**config.mk**
```make
export PLATFORM = asap7
export DESIGN_NAME = panel_ctrl
export DESIGN_NICKNAME = d
export VERILOG_FILES = /design/src/rtl/panel_ctrl.sv
export SDC_FILE = /design/constraint.sdc
export NUM_CORES = 1
export LEC_CHECK = 0
export BUFFER_PORTS_ARGS = -buffer_cell BUFx2_ASAP7_75t_R
export CORE_ASPECT_RATIO = 1.75
export CORE_MARGIN = 1
export CORE_UTILIZATION = 55
export CORNER = TC
export CTS_CLUSTER_SIZE = 30
export DETAILED_ROUTE_END_ITERATION = 10
export GPL_TIMING_DRIVEN = 0
export PLACE_DENSITY = 0.93
export SLEW_MARGIN = 5
export SYNTH_ARGS = -nofsm -noshare
export SYNTH_HDL_FRONTEND = slang
export SYNTH_SLANG_ARGS = --single-unit
```
**constraint.sdc**
```tcl
# times in ps, capacitances in fF
create_clock -name clk_i -period 320 [get_ports clk_i]
set_input_delay 64 -clock clk_i [delete_from_list [all_inputs] [get_ports clk_i]]
set_output_delay 64 -clock clk_i [all_outputs]
set_load 5 [all_outputs]
```
**src/rtl/panel_ctrl.sv**
```systemverilog
// ---------------------------------------------------------------------------
// panel_ctrl -- front-panel controller for the TOY machine.
//
// Debounces the five raw panel buttons into single-cycle press events, owns
// the panel side of the main-memory rw port (load = write switches, look =
// read), and issues run/step/stop pulses to the core.
//
// Ports:
//   clk_i, rst_ni            clock, asynchronous active-low reset
//   btn_*_i                  raw buttons (load, look, step, run, stop)
//   sw_addr_i, sw_data_i     address / data switches (quasi-static)
//   core_running_i           core is executing
//   core_run_o/step_o/stop_o one-cycle control pulses to the core
//   pc_wen_o, pc_o           one-cycle PC load strobe and value
//   mem_val_o .. mem_rdy_i   memory request port
//                            (valid/ready: a request is offered by holding
//                            mem_val_o high with addr/wen/wdata stable; it
//                            completes on the first cycle mem_rdy_i is
//                            sampled high, and mem_rdata_i is taken then)
//   disp_addr_o/disp_data_o  address/data of the last completed access
//   led_inwait_o             memory access in progress (also exposes state)
//   led_ready_o              idle and core not running
// ---------------------------------------------------------------------------
module panel_ctrl #(
    parameter int ADDR_W          = 8,
    parameter int DATA_W          = 16,
    parameter int DEBOUNCE_CYCLES = 4,
    parameter int AUTO_INC        = 1
) (
    input  logic              clk_i,
    input  logic              rst_ni,
    input  logic              btn_load_i,
    input  logic              btn_look_i,
    input  logic              btn_step_i,
    input  logic              btn_run_i,
    input  logic              btn_stop_i,
    input  logic [ADDR_W-1:0] sw_addr_i,
    input  logic [DATA_W-1:0] sw_data_i,
    input  logic              core_running_i,
    output logic              core_run_o,
    output logic              core_step_o,
    output logic              core_stop_o,
    output logic              pc_wen_o,
    output logic [ADDR_W-1:0] pc_o,
    output logic              mem_val_o,
    output logic              mem_wen_o,
    output logic [ADDR_W-1:0] mem_addr_o,
    output logic [DATA_W-1:0] mem_wdata_o,
    input  logic [DATA_W-1:0] mem_rdata_i,
    input  logic              mem_rdy_i,
    output logic [ADDR_W-1:0] disp_addr_o,
    output logic [DATA_W-1:0] disp_data_o,
    output logic              led_inwait_o,
    output logic              led_ready_o
);

    localparam int B_LOAD = 0;
    localparam int B_LOOK = 1;
    localparam int B_STEP = 2;
    localparam int B_RUN  = 3;
    localparam int B_STOP = 4;
    localparam int NB     = 5;
    localparam int CW     = (DEBOUNCE_CYCLES > 1) ? $clog2(DEBOUNCE_CYCLES) : 1;

    typedef enum logic {
        IDLE = 1'b0,
        REQ  = 1'b1
    } state_t;

    state_t            state;
    logic [NB-1:0]     sync1;
    logic [NB-1:0]     sync2;
    logic [NB-1:0]     level;
    logic [NB-1:0]     level_d;
    logic [CW-1:0]     cnt [NB];
    logic [NB-1:0]     press;

    logic [ADDR_W-1:0] addr_q;      // address of last completed access
    logic [ADDR_W-1:0] snap_q;      // sw_addr_i seen at the event of that access
    logic [ADDR_W-1:0] snap_evt;    // sw_addr_i captured at the pending event
    logic              have_prev;   // at least one access has completed
    logic              auto_hit;
    logic [ADDR_W-1:0] target;

    // ---------------- debounce ----------------
    always_ff @(posedge clk_i or negedge rst_ni) begin
        if (!rst_ni) begin
            sync1   <= '0;
            sync2   <= '0;
            level   <= '0;
            level_d <= '0;
            for (int i = 0; i < NB; i++) cnt[i] <= '0;
        end else begin
            sync1   <= {btn_stop_i, btn_run_i, btn_step_i, btn_look_i, btn_load_i};
            sync2   <= sync1;
            level_d <= level;
            for (int i = 0; i < NB; i++) begin
                if (sync2[i] != level[i]) begin
                    // Accept the new level on the DEBOUNCE_CYCLES-th differing cycle.
                    if (cnt[i] == CW'(DEBOUNCE_CYCLES - 1)) begin
                        level[i] <= sync2[i];
                        cnt[i]   <= '0;
                    end else begin
                        cnt[i] <= cnt[i] + CW'(1);
                    end
                end else begin
                    cnt[i] <= '0;
                end
            end
        end
    end

    assign press = level & ~level_d;

    // Repeating an access without touching the address switches walks forward.
    assign auto_hit = (AUTO_INC != 0) && have_prev && (sw_addr_i == snap_q);
    assign target   = auto_hit ? (addr_q + ADDR_W'(1)) : sw_addr_i;

    // ---------------- control FSM ----------------
    always_ff @(posedge clk_i or negedge rst_ni) begin
        if (!rst_ni) begin
            state       <= IDLE;
            core_run_o  <= 1'b0;
            core_step_o <= 1'b0;
            core_stop_o <= 1'b0;
            pc_wen_o    <= 1'b0;
            pc_o        <= '0;
            mem_val_o   <= 1'b0;
            mem_wen_o   <= 1'b0;
            mem_addr_o  <= '0;
            mem_wdata_o <= '0;
            disp_addr_o <= '0;
            disp_data_o <= '0;
            addr_q      <= '0;
            snap_q      <= '0;
            snap_evt    <= '0;
            have_prev   <= 1'b0;
        end else begin
            core_run_o  <= 1'b0;
            core_step_o <= 1'b0;
            core_stop_o <= 1'b0;
            pc_wen_o    <= 1'b0;

            // While the core runs, stop is the only button that means anything.
            if (core_running_i && press[B_STOP]) begin
                core_stop_o <= 1'b1;
            end

            case (state)
                IDLE: begin
                    if (!core_running_i) begin
                        if (press[B_RUN]) begin
                            core_run_o <= 1'b1;
                        end else if (press[B_STEP]) begin
                            core_step_o <= 1'b1;
                        end else if (press[B_LOAD] || press[B_LOOK]) begin
                            state       <= REQ;
                            mem_val_o   <= 1'b1;
                            mem_wen_o   <= press[B_LOAD];
                            mem_addr_o  <= target;
                            mem_wdata_o <= sw_data_i;
                            snap_evt    <= sw_addr_i;
                        end
                    end
                end
                REQ: begin
                    if (mem_rdy_i) begin
                        state       <= IDLE;
                        mem_val_o   <= 1'b0;
                        addr_q      <= mem_addr_o;
                        snap_q      <= snap_evt;
                        have_prev   <= 1'b1;
                        disp_addr_o <= mem_addr_o;
                        disp_data_o <= mem_wen_o ? mem_wdata_o : mem_rdata_i;
                        pc_wen_o    <= 1'b1;
                        pc_o        <= mem_addr_o;
                    end
                end
                default: state <= IDLE;
            endcase
        end
    end

    assign led_inwait_o = (state == REQ);
    assign led_ready_o  = (state == IDLE) & ~core_running_i;

endmodule

```
**asap7_excerpts/config.mk**
```make
# From asap7/config.mk (excerpt)
# The design's config.mk overrides what is set with ?=.
export DONT_USE_CELLS          = *x1p*_ASAP7* *xp*_ASAP7*
export DONT_USE_CELLS          += SDF* ICG*
export MIN_ROUTING_LAYER       ?= M2
export MIN_CLK_ROUTING_LAYER   ?= M4
export MAX_ROUTING_LAYER       ?= M7
```
**asap7_excerpts/tech.lef**
```lef
# From asap7/lef/asap7_tech_1x_201209.lef (excerpt)
LAYER M2
  TYPE ROUTING ;
  DIRECTION HORIZONTAL ;
  WIDTH 0.018 ;
  PITCH 0.045 0.036 ;
END M2
LAYER M3
  TYPE ROUTING ;
  DIRECTION VERTICAL ;
  PITCH 0.036 ;
  WIDTH 0.018 ;
END M3
LAYER M4
  TYPE ROUTING ;
  DIRECTION HORIZONTAL ;
  PITCH 0.048 ;
  WIDTH 0.024 ;
END M4
LAYER M5
  TYPE ROUTING ;
  DIRECTION VERTICAL ;
  PITCH 0.048 ;
  WIDTH 0.024 ;
END M5
LAYER M6
  TYPE ROUTING ;
  DIRECTION HORIZONTAL ;
  PITCH 0.064 ;
  WIDTH 0.032 ;
END M6
LAYER M7
  TYPE ROUTING ;
  DIRECTION VERTICAL ;
  PITCH 0.064 ;
  WIDTH 0.032 ;
  TYPE ROUTING ;
  DIRECTION VERTICAL ;
END M7
# From asap7/lef/asap7sc7p5t_28_R_1x_220121a.lef (excerpt)
SITE asap7sc7p5t
  CLASS CORE ;
  SIZE 0.054 BY 0.270 ;
END asap7sc7p5t
```
**asap7_excerpts/setRC.tcl**
```tcl
# From asap7/setRC.tcl (excerpt)
# kohm/um and fF/um, for estimates until the routed wires are extracted.
set_layer_rc -layer M2 -resistance 4.62311E-02 -capacitance 1.84542E-01
set_layer_rc -layer M3 -resistance 3.63251E-02 -capacitance 1.53955E-01
set_layer_rc -layer M4 -resistance 2.03083E-02 -capacitance 1.89434E-01
set_layer_rc -layer M5 -resistance 1.93005E-02 -capacitance 1.71593E-01
set_layer_rc -layer M6 -resistance 1.18619E-02 -capacitance 1.76146E-01
set_layer_rc -layer M7 -resistance 1.25311E-02 -capacitance 1.47030E-01
set_wire_rc -signal -resistance 3.23151E-02 -capacitance 1.73323E-01
set_wire_rc -clock -resistance 5.13971E-02 -capacitance 1.44549E-01
```
**asap7_excerpts/cells.lib**
```liberty
/* Parts of the Liberty data used for synthesis and timing (excerpt, values as in the source).
   Cells: for some kinds of gate, the type with the most total area after synthesis. Some cells of
   the worst setup path after synthesis are included. Delay tables are given for some arcs of that
   path. Where several tables fit an arc's edges, the slowest sets its delay; tables that set no
   delay on this path are left out. Units and nominal conditions, the same in each file, are given
   once. Everything else is left out. */
/* asap7/lib/NLDM/asap7sc7p5t_AO_RVT_TT_nldm_211120.lib.gz */
library (asap7sc7p5t_AO_RVT_TT_nldm_211120) {
  delay_model : table_lookup;
  capacitive_load_unit (1,ff);
  leakage_power_unit : "1pW";
  time_unit : "1ps";
  voltage_unit : "1V";
  input_threshold_pct_fall : 50;
  input_threshold_pct_rise : 50;
  nom_temperature : 25;
  nom_voltage : 0.7;
  output_threshold_pct_fall : 50;
  output_threshold_pct_rise : 50;
  slew_lower_threshold_pct_fall : 10;
  slew_lower_threshold_pct_rise : 10;
  slew_upper_threshold_pct_fall : 90;
  slew_upper_threshold_pct_rise : 90;
  operating_conditions (PVT_0P7V_25C) {
    process : 1;
    temperature : 25;
    voltage : 0.7;
  }
  lu_table_template (delay_template_7x7_x1) {
    variable_1 : input_net_transition;
    variable_2 : total_output_net_capacitance;
  }
  cell (AO221x2_ASAP7_75t_R) {
    area : 0.16038;
    pin (Y) {
      direction : output;
      function : "(A1 * A2) + (B1 * B2) + (C)";
      max_capacitance : 92.16;
      timing () {
        related_pin : "A2";
        timing_sense : positive_unate;
        timing_type : combinational;
        when : "(A1 * B1 * !B2 * !C)";
        cell_fall (delay_template_7x7_x1) {
          index_1 ("5, 10, 20, 40, 80, 160, 320");
          index_2 ("1.44, 2.88, 5.76, 11.52, 23.04, 46.08, 92.16");
          values ( \
            "35.9629, 40.1167, 46.7532, 57.8033, 77.559, 115.406, 190.374", \
            "37.2838, 41.4479, 48.0524, 59.1116, 78.8731, 116.697, 191.684", \
            "39.5156, 43.6819, 50.3351, 61.3747, 81.1446, 118.98, 193.965", \
            "43.5144, 47.6608, 54.2837, 65.3493, 85.1029, 122.923, 197.909", \
            "50.0467, 54.333, 61.1082, 72.2914, 92.1236, 129.949, 204.947", \
            "59.5582, 64.0497, 71.1947, 82.6038, 102.696, 140.688, 215.649", \
            "72.8474, 77.809, 85.3601, 97.3322, 117.713, 155.99, 230.95" \
          );
        }
      }
    }
    pin (A1) {
      direction : input;
      capacitance : 0.47135;
      rise_capacitance : 0.464397;
      fall_capacitance : 0.47135;
    }
    pin (A2) {
      direction : input;
      capacitance : 0.437134;
      rise_capacitance : 0.435145;
      fall_capacitance : 0.437134;
    }
    pin (B1) {
      direction : input;
      capacitance : 0.517559;
      rise_capacitance : 0.51737;
      fall_capacitance : 0.517559;
    }
    pin (B2) {
      direction : input;
      capacitance : 0.484716;
      rise_capacitance : 0.484716;
      fall_capacitance : 0.479205;
    }
    pin (C) {
      direction : input;
      capacitance : 0.481283;
      rise_capacitance : 0.474707;
      fall_capacitance : 0.481283;
    }
  }
  cell (AOI21x1_ASAP7_75t_R) {
    area : 0.11664;
    leakage_power () {
      value : 126.959;
    }
    pin (Y) {
      direction : output;
      function : "(!A1 * !B) + (!A2 * !B)";
      max_capacitance : 23.04;
    }
    pin (A1) {
      direction : input;
      capacitance : 1.11252;
      rise_capacitance : 1.09883;
      fall_capacitance : 1.11252;
    }
    pin (A2) {
      direction : input;
      capacitance : 0.963289;
      rise_capacitance : 0.963289;
      fall_capacitance : 0.962465;
    }
    pin (B) {
      direction : input;
      capacitance : 1.13437;
      rise_capacitance : 1.13437;
      fall_capacitance : 1.1324;
    }
  }
}
/* asap7/lib/NLDM/asap7sc7p5t_INVBUF_RVT_TT_nldm_220122.lib.gz */
library (asap7sc7p5t_INVBUF_RVT_TT_nldm_211120) {
  cell (INVx1_ASAP7_75t_R) {
    area : 0.04374;
    leakage_power () {
      value : 51.1588;
    }
    pin (Y) {
      direction : output;
      function : "!A";
      max_capacitance : 46.08;
    }
    pin (A) {
      direction : input;
      capacitance : 0.619928;
      rise_capacitance : 0.619928;
      fall_capacitance : 0.619647;
    }
  }
}
/* asap7/lib/NLDM/asap7sc7p5t_SEQ_RVT_TT_nldm_220123.lib */
library (asap7sc7p5t_SEQ_RVT_TT_nldm_220123) {
  cell (DFFASRHQNx1_ASAP7_75t_R) {
    area : 0.37908;
    leakage_power () {
      value : 288.555;
    }
    pin (QN) {
      direction : output;
      function : "IQN";
      max_capacitance : 46.08;
    }
    pin (CLK) {
      direction : input;
      capacitance : 0.462899;
      rise_capacitance : 0.462899;
      fall_capacitance : 0.461096;
    }
    pin (D) {
      direction : input;
      capacitance : 0.561679;
      rise_capacitance : 0.561679;
      fall_capacitance : 0.558755;
    }
    pin (RESETN) {
      direction : input;
      capacitance : 0.73979;
      rise_capacitance : 0.73979;
      fall_capacitance : 0.737324;
    }
    pin (SETN) {
      direction : input;
      capacitance : 1.07945;
      rise_capacitance : 1.07724;
      fall_capacitance : 1.07945;
    }
    ff (IQN,IQNN) {
      clear : "!SETN";
      clocked_on : "CLK";
      next_state : "!D";
      preset : "!RESETN";
    }
  }
}
/* asap7/lib/NLDM/asap7sc7p5t_SIMPLE_RVT_TT_nldm_211120.lib.gz */
library (asap7sc7p5t_SIMPLE_RVT_TT_nldm_211120) {
  lu_table_template (delay_template_7x7_x1) {
    variable_1 : input_net_transition;
    variable_2 : total_output_net_capacitance;
  }
  cell (AND2x4_ASAP7_75t_R) {
    area : 0.1458;
    pin (Y) {
      direction : output;
      function : "(A * B)";
      max_capacitance : 184.32;
      timing () {
        related_pin : "B";
        timing_sense : positive_unate;
        timing_type : combinational;
        cell_fall (delay_template_7x7_x1) {
          index_1 ("5, 10, 20, 40, 80, 160, 320");
          index_2 ("2.88, 5.76, 11.52, 23.04, 46.08, 92.16, 184.32");
          values ( \
            "18.3162, 21.3482, 26.6195, 36.3017, 55.1706, 92.8013, 167.824", \
            "19.9531, 23.0185, 28.2811, 37.9827, 56.8738, 94.4759, 169.524", \
            "23.5853, 26.6441, 31.7598, 41.4438, 60.4536, 98.0235, 173.079", \
            "29.9107, 33.0329, 38.357, 48.0821, 66.9339, 104.49, 179.53", \
            "38.7101, 42.114, 47.6299, 57.5061, 76.3985, 113.999, 188.973", \
            "51.1006, 54.7865, 60.7765, 70.838, 89.8479, 127.557, 202.445", \
            "68.4431, 72.7594, 79.2852, 89.8106, 108.917, 146.392, 221.453" \
          );
        }
      }
    }
    pin (A) {
      direction : input;
      capacitance : 1.02282;
      rise_capacitance : 1.02282;
      fall_capacitance : 1.00014;
    }
    pin (B) {
      direction : input;
      capacitance : 0.986417;
      rise_capacitance : 0.98545;
      fall_capacitance : 0.986417;
    }
  }
  cell (OR4x1_ASAP7_75t_R) {
    area : 0.10206;
    pin (Y) {
      direction : output;
      function : "(A) + (B) + (C) + (D)";
      max_capacitance : 46.08;
      timing () {
        related_pin : "C";
        timing_sense : positive_unate;
        timing_type : combinational;
        cell_fall (delay_template_7x7_x1) {
          index_1 ("5, 10, 20, 40, 80, 160, 320");
          index_2 ("0.72, 1.44, 2.88, 5.76, 11.52, 23.04, 46.08");
          values ( \
            "35.9731, 40.037, 46.6531, 57.6871, 77.3839, 115.103, 189.812", \
            "37.0221, 41.0928, 47.6996, 58.7343, 78.4318, 116.153, 190.878", \
            "39.0437, 43.1296, 49.7185, 60.7637, 80.4681, 118.192, 192.902", \
            "42.902, 46.9748, 53.553, 64.5761, 84.3151, 121.999, 196.723", \
            "48.9047, 53.1594, 59.9944, 71.2785, 91.1183, 128.847, 203.599", \
            "57.799, 62.252, 69.3914, 80.9664, 101.113, 139.253, 214.079", \
            "72.4638, 77.395, 85.0351, 97.0847, 117.632, 155.857, 231.049" \
          );
        }
      }
    }
    pin (A) {
      direction : input;
      capacitance : 0.596175;
      rise_capacitance : 0.596175;
      fall_capacitance : 0.592498;
    }
    pin (B) {
      direction : input;
      capacitance : 0.551855;
      rise_capacitance : 0.541074;
      fall_capacitance : 0.551855;
    }
    pin (C) {
      direction : input;
      capacitance : 0.547777;
      rise_capacitance : 0.537029;
      fall_capacitance : 0.547777;
    }
    pin (D) {
      direction : input;
      capacitance : 0.567232;
      rise_capacitance : 0.554792;
      fall_capacitance : 0.567232;
    }
  }
}
```
==> Use of the excerpt's cells after synthesis <==
{ "synth_cell_usage": {"columns": ["cell_type", "count", "area_um2"], "rows": [
  ["DFFASRHQNx1", 102, 38.666],
  ["AOI21x1", 28, 3.266],
  ["INVx1", 66, 2.887],
  ["OR4x1", 3, 0.306],
  ["AO221x2", 1, 0.160],
  ["AND2x4", 1, 0.146],
  ["other types (28)", 219, 22.045],
  ["all cells", 420, 67.476]
]} }

==> Slew, load and delay along the worst setup path after synthesis <==
OpenSTA, ideal clock, no wires.
{ "synth_path_start": {"path_type": "flip-flop to flip-flop", "launch_clock_arrival_ps": 0.0} }
{ "synth_path_arcs": {"columns": ["cell_type", "pins", "edges", "input_transition_ps", "load_fF", "arc_delay_ps", "t_out_ps"], "rows": [
  ["DFFASRHQNx1", "CLK to QN", "rise to fall", 0.0, 2.49, 63.0, 63.0],
  ["AO22x1", "A1 to Y", "fall to fall", 35.3, 0.55, 32.3, 95.3],
  ["OR4x1", "C to Y", "fall to fall", 10.5, 1.82, 42.9, 138.2],
  ["OR3x2", "C to Y", "fall to fall", 21.7, 2.75, 42.3, 180.5],
  ["AND2x4", "B to Y", "fall to fall", 19.1, 3.71, 24.1, 204.6],
  ["AO221x2", "A2 to Y", "fall to fall", 11.1, 0.56, 35.0, 239.6]
]} }
{ "synth_path_end": {"arrival_time_ps": 239.6, "required_ps": 311.4, "setup_slack_ps": 71.7} }

==> run_results.csv <==
group,metric,value,unit
place,portBuffers,111,
die,dieWidth,10.4,microns
yosys,synth_area,67.5,sq um
power,combinationalPowerShare,51.0,%
yosys,yosysSeqAreaShare,57.3,%
layout,final_nets,700,
drt,wl_m4,139,microns
timing,rsz0062_at_grt,"false",
power,ir_drop,5.24,mV
global_routing,grt_max_degree,41,
layout,drive_gt1_share,37.2,%
timing,period_share,96.1,%
place,gp_congestion,0.563,
timing,finalClockSkew,4.50,ps
drt,top_layer,"M5",
drt,wl_m2,380,microns
die,core_region_area,119,sq um
yosys,synth_warnings,1,
global_routing,grt_overflow,0,
clock_network,clk_path_buf_depth,2,
drt,m3_length,775,microns
drt,detail_route.first_pass.iterations,4,
drt,drcViolationCount,0,
die,start_util,56.7,%
drt,vias,4674,
power,p_sw_share,42.0,%
power,p_sw,0.000779,W
yosys,synth_area_per_cell,0.161,sq um
timing,layout_min_cycle_time,307,ps
yosys,syn_inst,420,
clock_network,h-tree-depth,3,
global_routing,grt_use_total,9.93,%
drt,via_per_inst,6.13,
die,fp-row-count,53,
yosys,synth-seq-cells,102,
layout,insertedDiodeCount,0,
critical_path,reg2reg_from,"led_inwait_o",
status,outcome,"finished clean",
critical_path,rr_endpoint,"mem_addr_o[4]",
min_path,worstHoldPathType,"in2async",
place,pre_cts_ws,36.6,ps
power,intPower,0.00108,W
timing,fin_setup_tns,0,ps
power,p_seq_share,38.5,%
clock_network,insertion_delay,66,ps
layout,final_core_util,72.2,%
drt,wire_per_inst,1.82,microns
critical_path,critPathArrivalTime,243,ps
global_routing,grt_pass1_wl,2.19,mm
die,top_level_ports,113,
power,p_per_area,21600,nW/um^2
critical_path,critical_path_required,256,ps
timing,setup_viol,0,
clock_network,cts_tree,"done",
global_routing,grt_pass1_vias,4574,
clock_network,cts_buffers,9,
timing,fin_ws,12.6,ps
critical_path,setup.worst_path.end_class,"primary output",
drt,antenna_left,0,
power,power,0.00185,W
drt,routed_wl,1.38,mm
drt,drt_iter0_drc,106,
timing,fmax,3250,MHz
flow_run,maxCapViolCount,0,
critical_path,worstSetupPathType,"reg2out",
die,dieArea,173,sq um
clock_network,clk_pin_slew,28,ps
power,clkPwrFrac,10.6,%
clock_network,cts_sinks,102,
layout,final_cell_mix,"BUFx2 (136), DFFASRHQNx1 (102), TIEHIx1 (102), INVx1 (66), AO21x1 (33)",
critical_path,ff2ff_path_depth,6,
layout,final_common_cell,"BUFx2",
die,die_h,16.7,microns
power,cellLeakagePower,55.5,nW
timing,finalHoldViolations,0,
critical_path,cp-start-kind,"flip-flop",
timing,slew_headroom,64.7,%
timing,slew_violations,0,
place,dp_hpwl,1.11,mm
layout,synthToLayoutAreaGrowth,27.3,%
yosys,synth.distinct_cells,34,
critical_path,worstPathMaxFanout,10,
clock_network,root_buffer,"BUFx4",
critical_path,rrSetupSlack,47,ps
timing,worst_pin_slew,113,ps
clock_network,cts_resized,0,
-- repair_timing --
| item | CTS | global route |
|---|---|---|
| endpoints found under the hold margin | 5 | 0 |
| setup buffers | 1 | 0 |
| hold buffers | 5 | 0 |
| setup endpoints to repair | 1 | 0 |
-- cell usage after synthesis (all sizes together) --
cell       instances  area [sq um]
AND2              30          2.68
AND3              14          1.22
AND4               2         0.204
AO21              33          2.89
AO22               3         0.394
AO221              5         0.744
AOI21             28          3.27
AOI221             4         0.816
BUF               25          2.13
DFFASRHQN        102          38.7
INV               71          3.18
NAND2             20          1.75
NAND3              1         0.160
NOR2              22          1.92
NOR3               1         0.160
OA21              12          1.22
OA211             18          2.10
OAI21              1         0.117
OAI22              1         0.146
OR2                3         0.262
OR3                2         0.190
OR4                4         0.423
TIEHI              1        0.0437
XNOR2              7          1.18
XOR2              10          1.60
-- metrics by stage --
stage	hold WS (ps)	area, sq um	std cells
after floorplan	42.8	71.9	521
after global placement	47.1	83.1	738
after detailed placement	47.4	83.8	740
after CTS	6.63	85.9	762
after global routing	5.50	85.9	762
final	4.13	85.9	762
-- metal layers --
metal | vias to the layer above | GRT usage (%)
M1 | 1695 | -
M2 | 2538 | 17.5
M3 | 359 | 23.1
M4 | 82 | 2.82
M5 | 0 | 4.77
M6 | 0 | 0
M7 | - | 0
-- cell families (layout without fill, tap and decap cells) --
kind of cell	count (synthesis)	in the layout	share of synthesized area, %
AOI/OAI and AO/OA	105	105	17.3
xor gates and xnor gates	17	17	4.13
buffers and inverters	96	231	7.87
DFF	102	102	57.3
other	1	102	0.0648
and+or+nand+nor	99	99	13.3
-- worst max-delay path by stage --
| stage | from | end | depth (start not counted) |
|---|---|---|---|
| global route | led_inwait_o | led_inwait_o | 3 |
| global placement | led_inwait_o | disp_data_o[8] | 6 |
| finish | led_inwait_o | led_inwait_o | 3 |
| CTS | led_inwait_o | led_inwait_o | 3 |
| floorplan | snap_q[0] | mem_addr_o[4] | 5 |
| detailed placement | led_inwait_o | disp_data_o[8] | 6 |
-- power by group through the flow --
stage | logic, W | clock network [W] | registers (W)
2_1_floorplan | 0.000731 | 0 | 0.000710
3_3_place_gp | 0.000918 | 0 | 0.000721
3_5_place_dp | 0.000937 | 0 | 0.000727
4_1_cts | 0.000947 | 0.000197 | 0.000714
5_1_grt | 0.000981 | 0.000207 | 0.000723
6_report | 0.000945 | 0.000196 | 0.000714
-- state kept, by name, summed over array words and instances (netlist names), 8 cells and up --
name,flops
addr_q,8
cnt,10
disp_data_o,16
mem_addr_o,8
mem_wdata_o,16
snap_evt,8
snap_q,8
-- critical path, stage by stage, from the launching register on --
cell and delay [ps]:
DFFASRHQNx1 70, INVx2 28, BUFx2 40, BUFx2 36
-- layout make-up --
class	count	area (sq um)
tap	106	3.09
inverter	71	3.18
timing repair buffer	119	9.32
sequential	102	38.7
fill	596	33.1
buffer	25	2.13
clock inverter	5	0.394
clock buffer	11	1.20
tie	102	4.46
multi-input combinational	221	23.5
(Power assumes the default switching activity.)
